### src/rtl/pipeline_pkg.sv
// Shared pipeline definitions: forward-select codes, hazard FSM encoding, register-index width.
package pipeline_pkg;

  localparam int unsigned REG_AW_DEF = 5;
  localparam int unsigned FWD_W      = 2;

  localparam logic [FWD_W-1:0] FWD_RF = 2'b00;
  localparam logic [FWD_W-1:0] FWD_WB = 2'b01;
  localparam logic [FWD_W-1:0] FWD_EX = 2'b10;

  typedef enum logic [0:0] {
    HZ_RUN   = 1'b0,
    HZ_STALL = 1'b1
  } hz_state_t;

endpackage

### src/rtl/fwd_select.sv
// Forward-select comparator for one EX operand; EX/MEM (youngest) beats MEM/WB, x0 never forwards.
module fwd_select
  import pipeline_pkg::*;
#(
  parameter int unsigned REG_AW = REG_AW_DEF
) (
  input  logic [REG_AW-1:0] i_rs,
  input  logic [REG_AW-1:0] i_ex_rd,
  input  logic              i_ex_we,
  input  logic [REG_AW-1:0] i_wb_rd,
  input  logic              i_wb_we,
  output logic [FWD_W-1:0]  o_fwd
);

  logic w_ex_hit;
  logic w_wb_hit;

  assign w_ex_hit = i_ex_we && (i_ex_rd != '0) && (i_ex_rd == i_rs);
  assign w_wb_hit = i_wb_we && (i_wb_rd != '0) && (i_wb_rd == i_rs);

  always_comb begin
    o_fwd = FWD_RF;
    if (w_ex_hit) begin
      o_fwd = FWD_EX;
    end else if (w_wb_hit) begin
      o_fwd = FWD_WB;
    end
  end

endmodule

### src/rtl/hazard_forward_unit.sv
// EX-stage forwarding select and load-use stall control with ID/EX, EX/MEM, MEM/WB shadow state.
// Optional performance counters are built when HAZARD_PERF_EN is defined.
module hazard_forward_unit
  import pipeline_pkg::*;
#(
  parameter int unsigned REG_AW = REG_AW_DEF,
  parameter int unsigned CNT_W  = 16
) (
  input  logic              clk,
  input  logic              reset,
  input  logic              id_valid,
  input  logic [REG_AW-1:0] id_rs1,
  input  logic [REG_AW-1:0] id_rs2,
  input  logic [REG_AW-1:0] id_rd,
  input  logic              id_reg_write,
  input  logic              id_mem_read,
  input  logic              flush,
  output logic [FWD_W-1:0]  ForwardA,
  output logic [FWD_W-1:0]  ForwardB,
  output logic              pc_write,
  output logic              if_id_write,
  output logic              id_ex_bubble
`ifdef HAZARD_PERF_EN
  ,
  output logic [CNT_W-1:0]  stall_cnt,
  output logic [CNT_W-1:0]  fwd_cnt
`endif
);

  logic [REG_AW-1:0] r_idex_rs1;
  logic [REG_AW-1:0] r_idex_rs2;
  logic [REG_AW-1:0] r_idex_rd;
  logic              r_idex_we;
  logic              r_idex_mr;
  logic [REG_AW-1:0] r_exmem_rd;
  logic              r_exmem_we;
  logic [REG_AW-1:0] r_memwb_rd;
  logic              r_memwb_we;

  hz_state_t r_state;
  hz_state_t w_state_nxt;
  logic      w_hazard;
  logic      w_stall;

  assign w_hazard = id_valid && r_idex_mr && (r_idex_rd != '0) &&
                    ((r_idex_rd == id_rs1) || (r_idex_rd == id_rs2));

  always_ff @(posedge clk or posedge reset) begin
    if (reset) begin
      r_state <= HZ_RUN;
    end else begin
      r_state <= w_state_nxt;
    end
  end

  // A flush in the same cycle kills the dependent instruction, so it wins over the stall.
  always_comb begin
    w_state_nxt = r_state;
    case (r_state)
      HZ_RUN:   if (w_hazard && !flush) w_state_nxt = HZ_STALL;
      HZ_STALL: w_state_nxt = HZ_RUN;
      default:  w_state_nxt = HZ_RUN;
    endcase
  end

  always_comb begin
    w_stall = 1'b0;
    case (r_state)
      HZ_RUN:  w_stall = w_hazard && !flush;
      default: w_stall = 1'b0;
    endcase
  end

  assign pc_write     = !w_stall;
  assign if_id_write  = !w_stall;
  assign id_ex_bubble = w_stall;

  always_ff @(posedge clk or posedge reset) begin
    if (reset) begin
      r_idex_rs1 <= '0;
      r_idex_rs2 <= '0;
      r_idex_rd  <= '0;
      r_idex_we  <= 1'b0;
      r_idex_mr  <= 1'b0;
      r_exmem_rd <= '0;
      r_exmem_we <= 1'b0;
      r_memwb_rd <= '0;
      r_memwb_we <= 1'b0;
    end else begin
      if (flush || w_stall) begin
        r_idex_rs1 <= '0;
        r_idex_rs2 <= '0;
        r_idex_rd  <= '0;
        r_idex_we  <= 1'b0;
        r_idex_mr  <= 1'b0;
      end else begin
        r_idex_rs1 <= id_valid ? id_rs1 : '0;
        r_idex_rs2 <= id_valid ? id_rs2 : '0;
        r_idex_rd  <= id_valid ? id_rd  : '0;
        r_idex_we  <= id_valid && id_reg_write;
        r_idex_mr  <= id_valid && id_mem_read;
      end
      r_exmem_rd <= r_idex_rd;
      r_exmem_we <= r_idex_we;
      r_memwb_rd <= r_exmem_rd;
      r_memwb_we <= r_exmem_we;
    end
  end

  fwd_select #(.REG_AW(REG_AW)) u_fwd_a (
    .i_rs    (r_idex_rs1),
    .i_ex_rd (r_exmem_rd),
    .i_ex_we (r_exmem_we),
    .i_wb_rd (r_memwb_rd),
    .i_wb_we (r_memwb_we),
    .o_fwd   (ForwardA)
  );

  fwd_select #(.REG_AW(REG_AW)) u_fwd_b (
    .i_rs    (r_idex_rs2),
    .i_ex_rd (r_exmem_rd),
    .i_ex_we (r_exmem_we),
    .i_wb_rd (r_memwb_rd),
    .i_wb_we (r_memwb_we),
    .o_fwd   (ForwardB)
  );

`ifdef HAZARD_PERF_EN
  logic w_fwd_any;
  assign w_fwd_any = (ForwardA != FWD_RF) || (ForwardB != FWD_RF);

  // Saturating counters: hazard stalls only (flush bubbles never raise w_stall).
  always_ff @(posedge clk or posedge reset) begin
    if (reset) begin
      stall_cnt <= '0;
      fwd_cnt   <= '0;
    end else begin
      if (w_stall && (stall_cnt != '1)) stall_cnt <= stall_cnt + CNT_W'(1);
      if (w_fwd_any && (fwd_cnt != '1)) fwd_cnt <= fwd_cnt + CNT_W'(1);
    end
  end
`else
  logic w_unused_cnt_w;
  assign w_unused_cnt_w = (CNT_W == 0);
`endif

endmodule
### config.mk
export PLATFORM = asap7
export DESIGN_NAME = hazard_forward_unit
export DESIGN_NICKNAME = d
export VERILOG_FILES = /design/src/rtl/pipeline_pkg.sv /design/src/rtl/fwd_select.sv /design/src/rtl/hazard_forward_unit.sv
export SDC_FILE = /design/constraint.sdc
export NUM_CORES = 1
export LEC_CHECK = 0
export BUFFER_PORTS_ARGS = -buffer_cell BUFx2_ASAP7_75t_R
export CAP_MARGIN = 10
export CORE_MARGIN = 0.5
export CORE_UTILIZATION = 56
export CORNER = TC
export CTS_CLUSTER_DIAMETER = 50
export DETAILED_ROUTE_END_ITERATION = 12
export PLACE_DENSITY_LB_ADDON = 0.08
export SLEW_MARGIN = 20
export SYNTH_ARGS = -nofsm -noshare
export SYNTH_HDL_FRONTEND = slang
export SYNTH_SLANG_ARGS = --single-unit
export TNS_END_PERCENT = 20
### constraint.sdc
# times in ps, capacitances in fF
create_clock -name clk -period 345 [get_ports clk]
set_clock_uncertainty 5 [all_clocks]
set_input_delay 69 -clock clk [delete_from_list [all_inputs] [get_ports clk]]
set_output_delay 69 -clock clk [all_outputs]
set_load 3 [all_outputs]
==> PnR_summary.wiki, run 1 <==
{| class="wikitable"
! Metric !! Value
|-
| Yosys warning total || 1
|-
| Starting density of the core || 0.591
|-
| Setup tns final || -13.6 ps
|-
| Combined flip-flop and latch cell area || 11.4 um^2
|-
| PD cells || 6620 nW/um^2
|-
| Sequential cell area fraction in the yosys report || 0.531
|-
| Largest cells by area after synthesis || DFFASRHQNx1_ASAP7_75t_R 53%, XNOR2x2_ASAP7_75t_R 16%, XOR2x2_ASAP7_75t_R 6.0%
|-
| Final routed wirelength across all metal layers || 289 um
|-
| Via count of the routed design || 1181
|-
| Worst min-delay path class || primary input to flip-flop
|-
| Share of the synthesized netlist area taken by xor and xnor gates || 0.225
|-
| Antenna-violating nets left || 0
|-
| CTS clock-pin slew for the worst setup and hold paths || 27 ps
|-
| Number of buffers added to fix hold violations after cts || 0
|-
| Instance area after placement || 25.3 um^2
|-
| Violated checks || setup timing
|-
| Library cells used by synthesis || 20
|-
| Critical path startpoint category || flip-flop
|-
| Count of buffering cells on the critical path with inverters included || 2
|-
| Bufs on Longest Clock Path || 2
|-
| Maximum Capacitance Violations || 0
|-
| Die extent in y || 7.18 um
|-
| Global-route wire length before repair || 503 um
|-
| DPL Wire Length || 238 um
|-
| Cell type with the largest total area after synthesis || DFFASRHQNx1_ASAP7_75t_R
|-
| Data required, critical path || 271 ps
|-
| Worst setup slack before clock tree synthesis || 22.6 ps
|-
| Achievable clock frequency || 2840 MHz
|-
| Ant. Diodes || 0
|-
| Sum of overflow across all layers after global routing || 0
|-
| Crit-path max FO || 5
|-
| Number of storage elements in the synthesis netlist || 30
|-
| Pin count of the biggest net entering global routing || 31
|-
| Netlist area before placement || 21.4 um^2
|-
| Overall power || 174 uW
|-
| I/O pin count || 28
|-
| Worst slew margin relative to its limit || 0.663
|-
| Routability cong. || 0.513
|-
| Worst path slowest cell || DFFASRHQNx1_ASAP7_75t_R
|-
| Clock buffer count from CTS || 5
|-
| M4 routed WL || 19 um
|-
| Average wire length per cell after detail routing || 1.28 um
|-
| Starting DRC count in detailed routing || 17
|-
| Critical Path Max Stage Delay || 75 ps
|-
| Fraction of final layout cells sized beyond drive strength 1 || 0.442
|-
| Synthesized-area fraction occupied by ao, oa, aoi and oai cells || 0.00953
|-
| Library cell used as clock root buffer || BUFx2_ASAP7_75t_R
|-
| Least-Margin Pin Slew || 108 ps
|-
| # fillers || 193
|-
| Area of the multi-input gates || 8.54 um^2
|-
| Worst-case register-to-register setup slack || 60 ps
|-
| Adder-cell share of the synthesized area || 0
|-
| Kind of cell adding the most delay to the critical path || flip-flops
|-
| Signal arrival time at the worst endpoint || 278 ps
|-
| Per-instance average area after synthesis || 0.177 um^2
|-
| Global Route Usage Sum || 0.0829
|-
| TritonRoute pass-1 iters || 2
|-
| Critical path endpoint category || output pin
|-
| Final setup violation count || 3
|-
| Final period demand of the worst path || 352 ps
|-
| Post-detailed-route DRC marker count || 0
|-
| Detailed-route vias per instance || 5.25
|-
| Critical path start-end classification || flip-flop to output pin
|-
| Worst-skew pair later-pin latency || 50 ps
|-
| Area of all placed cells without fillers || 26.4 um^2
|-
| Placeable core region || 36.2 um^2
|-
| Maximum resistive drop on vdd || 2140 uV
|-
| Horizontal die dimension || 7.18 um
|-
| M2 wire length || 96 um
|-
| RSZ-0062 raised after global routing || true
|-
| Maximum level of the CTS H-tree || 2
|-
| Cell count after synthesis || 121
|-
| CTS tree || built
|-
| Number of rows created at floorplan || 22
|-
| Area overhead of the layout relative to synthesis || 23.1%
|-
| Count of final max-slew check failures || 0
|-
| Hold violation count in the final report || 0
|-
| Main combinational cell family by area after synthesis || XOR/XNOR gates
|-
| Period utilization || 1.02
|-
| Outcome || finished with violations
|-
| Fraction of post-synthesis cell area in the top cell type by area || 0.531
|-
| Vias in the first global route || 1215
|-
| Wire length on M3 || 164 um
|-
| Post-route setup slack || -6.53 ps
|-
| Static leakage || 16.6 nW
|-
| Total die area || 51.6 um^2
|-
| Port buffer count || 27
|-
| Critical path cell sequence || XNOR2x2 -> OR5x1 -> AO21x2 -> INVx2 -> BUFx6f
|-
| Clock tree sinks || 30
|-
| Basic-gate share of the synthesized area counting and, or, nand and nor cells || 0.164
|-
| Post-layout nets || 201
|}
-- worst register-to-register path, stage delays in order (launching register included) --
cell and delay (ps):
DFFASRHQNx1_ASAP7_75t_R 75, XNOR2x2_ASAP7_75t_R 43, OR5x1_ASAP7_75t_R 46, AO21x2_ASAP7_75t_R 33, BUFx3_ASAP7_75t_R 23, BUFx3_ASAP7_75t_R 27
AND3x2_ASAP7_75t_R 29
-- layout by cell type, fill, tap and decap left out, drive strengths merged, types with 2 or more instances in the layout --
master / count
BUF: 38
DFFASRHQN: 30
TIEHI: 30
XNOR2: 22
AND3: 18
INV: 16
XOR2: 8
OR5: 5
AND5: 3
NOR2: 2
AND4: 2
AND2: 2
-- power breakdown --
part | internal (mW) | leakage (nW) | switching, mW
sequential | 0.0681 | 4.52 | 0.00408
combinational | 0.0179 | 11.1 | 0.0123
clock | 0.0392 | 0.955 | 0.0329
-- synth_stat cells, drive strengths merged --
cell type / n
INV: 16
XNOR2: 22
AOI21: 1
NAND2: 1
DFFASRHQN: 30
AND3: 18
AND4: 2
NOR2: 2
OR3: 1
AND2: 2
AND5: 3
BUF: 7
AO21: 1
NOR3: 1
XOR2: 8
OR5: 5
TIEHI: 1
-- registers in the layout (all words and copies together) (netlist names) --
register,count
r_idex_mr,1
r_idex_rd,5
r_idex_rs1,5
r_state,1
r_exmem_we,1
r_idex_we,1
r_memwb_we,1
r_exmem_rd,5
r_memwb_rd,5
r_idex_rs2,5
-- final timing paths --
check,start,end,cells past startpoint
min reg2reg,r_idex_we,r_exmem_we,1
max reg2reg,r_idex_rd[3],r_idex_rs1[3],6
max,r_idex_rd[3],id_ex_bubble,5
max in group asynchronous,reset,r_idex_rs2[3],3
min,id_rd[1],r_idex_rd[1],2
min in group asynchronous,reset,r_idex_rd[1],3
-- stage by stage --
stage,util,instances,hold WS (ps)
5_1_grt,0.728,225,20.5
6_report,0.728,225,24.4
3_5_place_dp,0.699,216,43.2
4_1_cts,0.725,224,23.8
3_3_place_gp,0.699,216,41.7
2_1_floorplan,-,150,41.6
-- metal layers --
metal	track usage	vias to the layer above	part of all wire
M1	-	476	-
M2	0.151	636	0.33
M3	0.185	57	0.57
M4	0.0323	12	0.066
M5	0.0352	0	0.031
M6	0	0	0
M7	0	-	0
-- layout make-up --
cell class	count	share of cell area
sequential	30	0.431
multi-input combinational	67	0.324
timing repair buffer	30	0.0884
tie	30	0.0498
tap	44	0.0486
clock buffer	8	0.0310
inverter	16	0.0271
-- kinds of logic (layout without fill, tap and decap cells) --
| family | count (synthesis) | count (layout) |
|---|---|---|
| and+or+nand+nor | 35 | 35 |
| AOI/OAI and AO/OA | 2 | 2 |
| buffers and inverters | 23 | 54 |
| xor gates and xnor gates | 30 | 30 |
| DFF | 30 | 30 |
| other | 1 | 30 |
-- what timing repair did --
| action | in CTS | in global routing |
|---|---|---|
| setup buffers | 0 | 1 |
| pin swaps | 7 | 5 |
| endpoints found under the setup margin | 4 | 6 |
| resized for setup | 5 | 1 |
Power figures use the tool's default switching activity.
==> run 2, diff against run 1 <==
TNS_END_PERCENT = 100   (was 20)
==> PnR_summary.wiki, run 2 (synthesis results as in run 1) <==
{| class="wikitable"
! Metric !! Value
|-
| Via count of the routed design || 1212
|-
| Worst R2R End || r_idex_rs1[3]
|-
| PD cells || 6480 nW/um^2
|-
| Critical register-to-register path startpoint || r_idex_rd[3]
|-
| Hold violation count in the final report || 0
|-
| Post-route setup slack || -6.54 ps
|-
| Worst-case register-to-register setup slack || 60 ps
|-
| Fraction of final layout cells sized beyond drive strength 1 || 0.471
|-
| Area of the multi-input gates || 8.54 um^2
|-
| Crit-path max FO || 5
|-
| Number of cells traversed by the worst hold path || 2
|-
| Bufs on Longest Clock Path || 2
|-
| Overall power || 177 uW
|-
| Port buffer count || 27
|-
| Period utilization || 1.02
|-
| Clock buffer count from CTS || 5
|-
| Worst hold endpoint || r_idex_rd[1]
|-
| Maximum resistive drop on vdd || 2150 uV
|-
| Vias in the first global route || 1232
|-
| Final routed wirelength across all metal layers || 294 um
|-
| Horizontal die dimension || 7.18 um
|-
| CTS tree || built
|-
| Starting DRC count in detailed routing || 12
|-
| Most used cells in the layout excluding fill and tap cells || 30 x BUFx2_ASAP7_75t_R, 30 x DFFASRHQNx1_ASAP7_75t_R, 30 x TIEHIx1_ASAP7_75t_R
|-
| DPL Wire Length || 238 um
|-
| Setup tns final || -13.6 ps
|-
| Clock tree sinks || 30
|-
| Signal arrival time at the worst endpoint || 278 ps
|-
| TritonRoute pass-1 iters || 2
|-
| Average wire length per cell after detail routing || 1.25 um
|-
| Library cell used as clock root buffer || BUFx2_ASAP7_75t_R
|-
| Worst slew margin relative to its limit || 0.663
|-
| # fillers || 187
|-
| Data required, critical path || 271 ps
|-
| Global Route Usage Sum || 0.0835
|-
| Combined flip-flop and latch cell area || 11.4 um^2
|-
| Outcome || finished with violations
|-
| Total die area || 51.6 um^2
|-
| Post-detailed-route DRC marker count || 0
|-
| Violated checks || setup timing
|-
| Worst min-delay path class || primary input to flip-flop
|-
| Least-Margin Pin Slew || 108 ps
|-
| Critical path start-end classification || flip-flop to output pin
|-
| Antenna-violating nets left || 0
|-
| Maximum level of the CTS H-tree || 2
|-
| Number of buffers added to fix hold violations after cts || 0
|-
| Routability cong. || 0.513
|-
| Number of rows created at floorplan || 22
|-
| Post-layout nets || 211
|-
| Placeable core region || 36.2 um^2
|-
| Worst setup slack before clock tree synthesis || 22.6 ps
|-
| Sum of overflow across all layers after global routing || 0
|-
| Count of final max-slew check failures || 0
|-
| Pin count of the biggest net entering global routing || 31
|-
| Global-route wire length before repair || 508 um
|-
| Static leakage || 18.3 nW
|-
| Detailed-route vias per instance || 5.16
|-
| Maximum Capacitance Violations || 0
|-
| Final setup violation count || 3
|-
| Critical path endpoint category || output pin
|-
| RSZ-0062 raised after global routing || true
|-
| Final period demand of the worst path || 352 ps
|-
| Worst-skew pair later-pin latency || 50 ps
|-
| Ant. Diodes || 0
|-
| Starting density of the core || 0.591
|-
| Hold path startpoint || id_rd[1]
|-
| I/O pin count || 28
|-
| Achievable clock frequency || 2840 MHz
|-
| CTS clock-pin slew for the worst setup and hold paths || 27 ps
|-
| Die extent in y || 7.18 um
|-
| Area overhead of the layout relative to synthesis || 27.2%
|-
| Number of cell instances on the worst register-to-register path || 6
|-
| Critical path startpoint category || flip-flop
|}
==> run 2: changes by cell type in the layout (fill, tap and decap cells not counted), sizes merged <==
cell	before	now
BUF	38	48
==> run 2: routing by layer <==
metal  vias to the layer above  global-route usage  share of wire  wire [um]
M1                         496                   -              -          -
M2                         646               0.152           0.33         97
M3                          58               0.187           0.57        167
M4                          12              0.0323          0.065         19
M5                           0              0.0352          0.031          9
M6                           0                   0              0          0
M7                           -                   0              0          0
==> run 2: worst max path at each step <==
stage                 startpoint      endpoint  slack [ps]  depth (start not counted)
finish              r_idex_rd[3]  id_ex_bubble          -7                          5
detailed placement     id_rs1[3]  id_ex_bubble          23                          6
global route        r_idex_rd[2]  id_ex_bubble         -15                          5
CTS                 r_idex_rd[3]  id_ex_bubble         -11                          5
global placement       id_rs1[3]  id_ex_bubble          23                          6
floorplan           r_idex_rd[2]      pc_write          30                          6
==> run 2: metrics by stage <==
stage               instances  cell area (um^2)   util  hold slack (ps)
floorplan                 150              22.7      -             41.6
global placement          216              25.3  0.699             41.7
detailed placement        216              25.3  0.699             43.2
CTS                       226              26.4  0.730             23.8
global route              235              27.3  0.752             20.5
finish                    235              27.3  0.752             24.4
==> run 2: layout make-up <==
| class | count | share of cell area |
|---|---|---|
| Clock buffer | 8 | 0.0300 |
| Tap cell | 44 | 0.0471 |
| Tie cell | 30 | 0.0482 |
| Multi-Input combinational cell | 67 | 0.314 |
| Sequential cell | 30 | 0.417 |
| Timing Repair Buffer | 40 | 0.118 |
| Inverter | 16 | 0.0262 |
==> run 2: worst max-delay path: stages (launching register included) <==
cell and delay (ps):
DFFASRHQNx1_ASAP7_75t_R 75, XNOR2x2_ASAP7_75t_R 43, OR5x1_ASAP7_75t_R 46, AO21x2_ASAP7_75t_R 33
INVx2_ASAP7_75t_R 12, BUFx6f_ASAP7_75t_R 18
==> run 2: power breakdown <==
group / internal [mW] / total [mW] / leakage [nW] / switching (mW)
Clock: 0.0392 / 0.0721 / 0.955 / 0.0329
Combinational: 0.0195 / 0.0325 / 12.8 / 0.0130
Sequential: 0.0681 / 0.0720 / 4.52 / 0.00387
Total: 0.127 / 0.177 / 18.3 / 0.0498
==> run 2: repair_timing <==
| action | 4_1_cts | 5_1_grt |
|---|---|---|
| setup buffers | 2 | 9 |
| setup endpoints to repair | 4 | 6 |
| gates resized for setup | 5 | 1 |
| pin swaps | 7 | 5 |
==> run 3, diff against run 2 <==
REMOVE_ABC_BUFFERS = 1   (was unset)
==> PnR_summary.wiki, run 3 (synthesis results as in run 1) <==
{| class="wikitable"
! Metric !! Value
|-
| Outcome || finished with violations
|-
| Violated checks || setup timing
|-
| RSZ-0062 raised after global routing || true
|-
| Period utilization || 1.01
|-
| Worst-skew pair later-pin latency || 49 ps
|-
| Part of the power in combinational logic || 0.184
|-
| Number of buffers added to fix hold violations after cts || 0
|-
| Sum of overflow across all layers after global routing || 0
|-
| Maximum Capacitance Violations || 0
|-
| Worst slew margin relative to its limit || 0.653
|-
| Die extent in y || 7.18 um
|-
| Average wire length per cell after detail routing || 1.35 um
|-
| Worst min-delay path class || primary input to flip-flop
|-
| Post-route worst hold slack || 24.7 ps
|-
| Portion of total power attributed to the clock network || 0.410
|-
| Vias in the first global route || 1299
|-
| Starting density of the core || 0.591
|-
| Horizontal die dimension || 7.18 um
|-
| Final routed wirelength across all metal layers || 317 um
|-
| Library cell used as clock root buffer || BUFx2_ASAP7_75t_R
|-
| Global Route Usage Sum || 0.0915
|-
| CTS clock-pin slew for the worst setup and hold paths || 27 ps
|-
| Data required, critical path || 271 ps
|-
| Global-route wire length before repair || 548 um
|-
| Post-layout nets || 210
|-
| Setup tns final || -7.87 ps
|-
| Crit-path max FO || 5
|-
| Area of all placed cells without fillers || 27.1 um^2
|-
| Routability cong. || 0.523
|-
| Final setup violation count || 3
|-
| Instance area after placement || 25.4 um^2
|-
| Share of power burned in registers || 0.406
|-
| PD cells || 6510 nW/um^2
|-
| Signal arrival time at the worst endpoint || 276 ps
|-
| Final period demand of the worst path || 350 ps
|-
| Detailed-route vias per instance || 5.25
|-
| Placeable core region || 36.2 um^2
|-
| Clock buffer count from CTS || 5
|-
| Antenna-violating nets left || 0
|-
| Bufs on Longest Clock Path || 2
|-
| Critical path endpoint category || output pin
|-
| Maximum resistive drop on vdd || 2070 uV
|-
| Overall power || 177 uW
|-
| Count of final max-slew check failures || 0
|-
| Total die area || 51.6 um^2
|-
| Via count of the routed design || 1228
|-
| Worst setup slack before clock tree synthesis || 29.7 ps
|-
| TritonRoute pass-1 iters || 2
|-
| I/O pin count || 28
|-
| Maximum level of the CTS H-tree || 2
|-
| CTS tree || built
|-
| Internal Dissipation || 126 uW
|-
| Most common cell after layout, fill and taps aside || BUFx2_ASAP7_75t_R
|-
| Area overhead of the layout relative to synthesis || 26.8%
|-
| Clock tree sinks || 30
|-
| DPL Wire Length || 246 um
|-
| Achievable clock frequency || 2860 MHz
|-
| Hold violation count in the final report || 0
|-
| Fraction of final layout cells sized beyond drive strength 1 || 0.468
|-
| Switch share || 0.285
|-
| Sw Pwr || 50.3 uW
|-
| Starting DRC count in detailed routing || 30
|-
| Port buffer count || 27
|-
| Post-detailed-route DRC marker count || 0
|-
| Critical path start-end classification || flip-flop to output pin
|-
| Static leakage || 18.1 nW
|-
| Ant. Diodes || 0
|-
| Least-Margin Pin Slew || 111 ps
|-
| Critical path startpoint category || flip-flop
|-
| Pin count of the biggest net entering global routing || 31
|-
| Most used cells in the layout excluding fill and tap cells || 31 x BUFx2_ASAP7_75t_R, 30 x DFFASRHQNx1_ASAP7_75t_R, 30 x TIEHIx1_ASAP7_75t_R
|-
| Post-route setup slack || -4.54 ps
|-
| Number of rows created at floorplan || 22
|}
-- run 3: cell count changes in the layout (fill, tap and decap cells not counted), sizes merged --
cell / change
BUF: -1
-- run 3: final cells by class --
type / instances / area (um^2)
Clock buffer: 8 / 0.816
Tie cell: 30 / 1.31
Inverter: 16 / 0.714
Fill cell: 196 / 9.10
Sequential cell: 30 / 11.4
Timing Repair Buffer: 39 / 3.11
Multi-Input combinational cell: 67 / 8.54
Tap cell: 44 / 1.28
-- run 3: per-layer routing --
metal | global-route usage | routed length, um
M2 | 0.158 | 96
M4 | 0.0373 | 20
M5 | 0.0370 | 8
M7 | 0 | 0
M6 | 0 | 0
M3 | 0.211 | 192
-- run 3: metrics by stage --
step                      utilization  cells
after floorplan                     -    143
final                           0.749    234
after global placement          0.702    217
after detailed placement        0.702    217
after global routing            0.749    234
after CTS                       0.735    228
-- run 3: repair_timing --
item                                    in CTS  in global routing
pin swaps                                   12                  5
resized for setup                            5                  0
endpoints found under the hold margin        0                  0
endpoints found under the setup margin       4                  6
cloned                                       0                  0
setup buffers                                3                  6
-- run 3: worst paths after layout --
path,startpoint,end,slack [ps],cells past startpoint
max reg2reg,r_idex_rd[1],r_idex_rs1[3],67,6
max in group asynchronous,reset,r_idex_rd[4],266,3
min in group asynchronous,reset,r_idex_rd[0],42,3
min reg2reg,r_idex_we,r_exmem_we,37,1
max,r_idex_rd[1],id_ex_bubble,-5,5
min,id_rd[1],r_idex_rd[1],25,2
-- run 3: power groups by stage --
stage	Clock (mW)	Sequential [mW]	Combinational, mW
2_1_floorplan	0	0.0737	0.0234
3_3_place_gp	0	0.0742	0.0299
3_5_place_dp	0	0.0743	0.0303
4_1_cts	0.0735	0.0721	0.0312
5_1_grt	0.0771	0.0721	0.0341
6_report	0.0724	0.0718	0.0325
-- run 3: critical path, stage by stage (launching register included) --
cell	delay, ps
DFFASRHQNx1_ASAP7_75t_R	75
XNOR2x2_ASAP7_75t_R	41
OR5x1_ASAP7_75t_R	46
AO21x2_ASAP7_75t_R	33
INVx2_ASAP7_75t_R	13
BUFx6f_ASAP7_75t_R	18
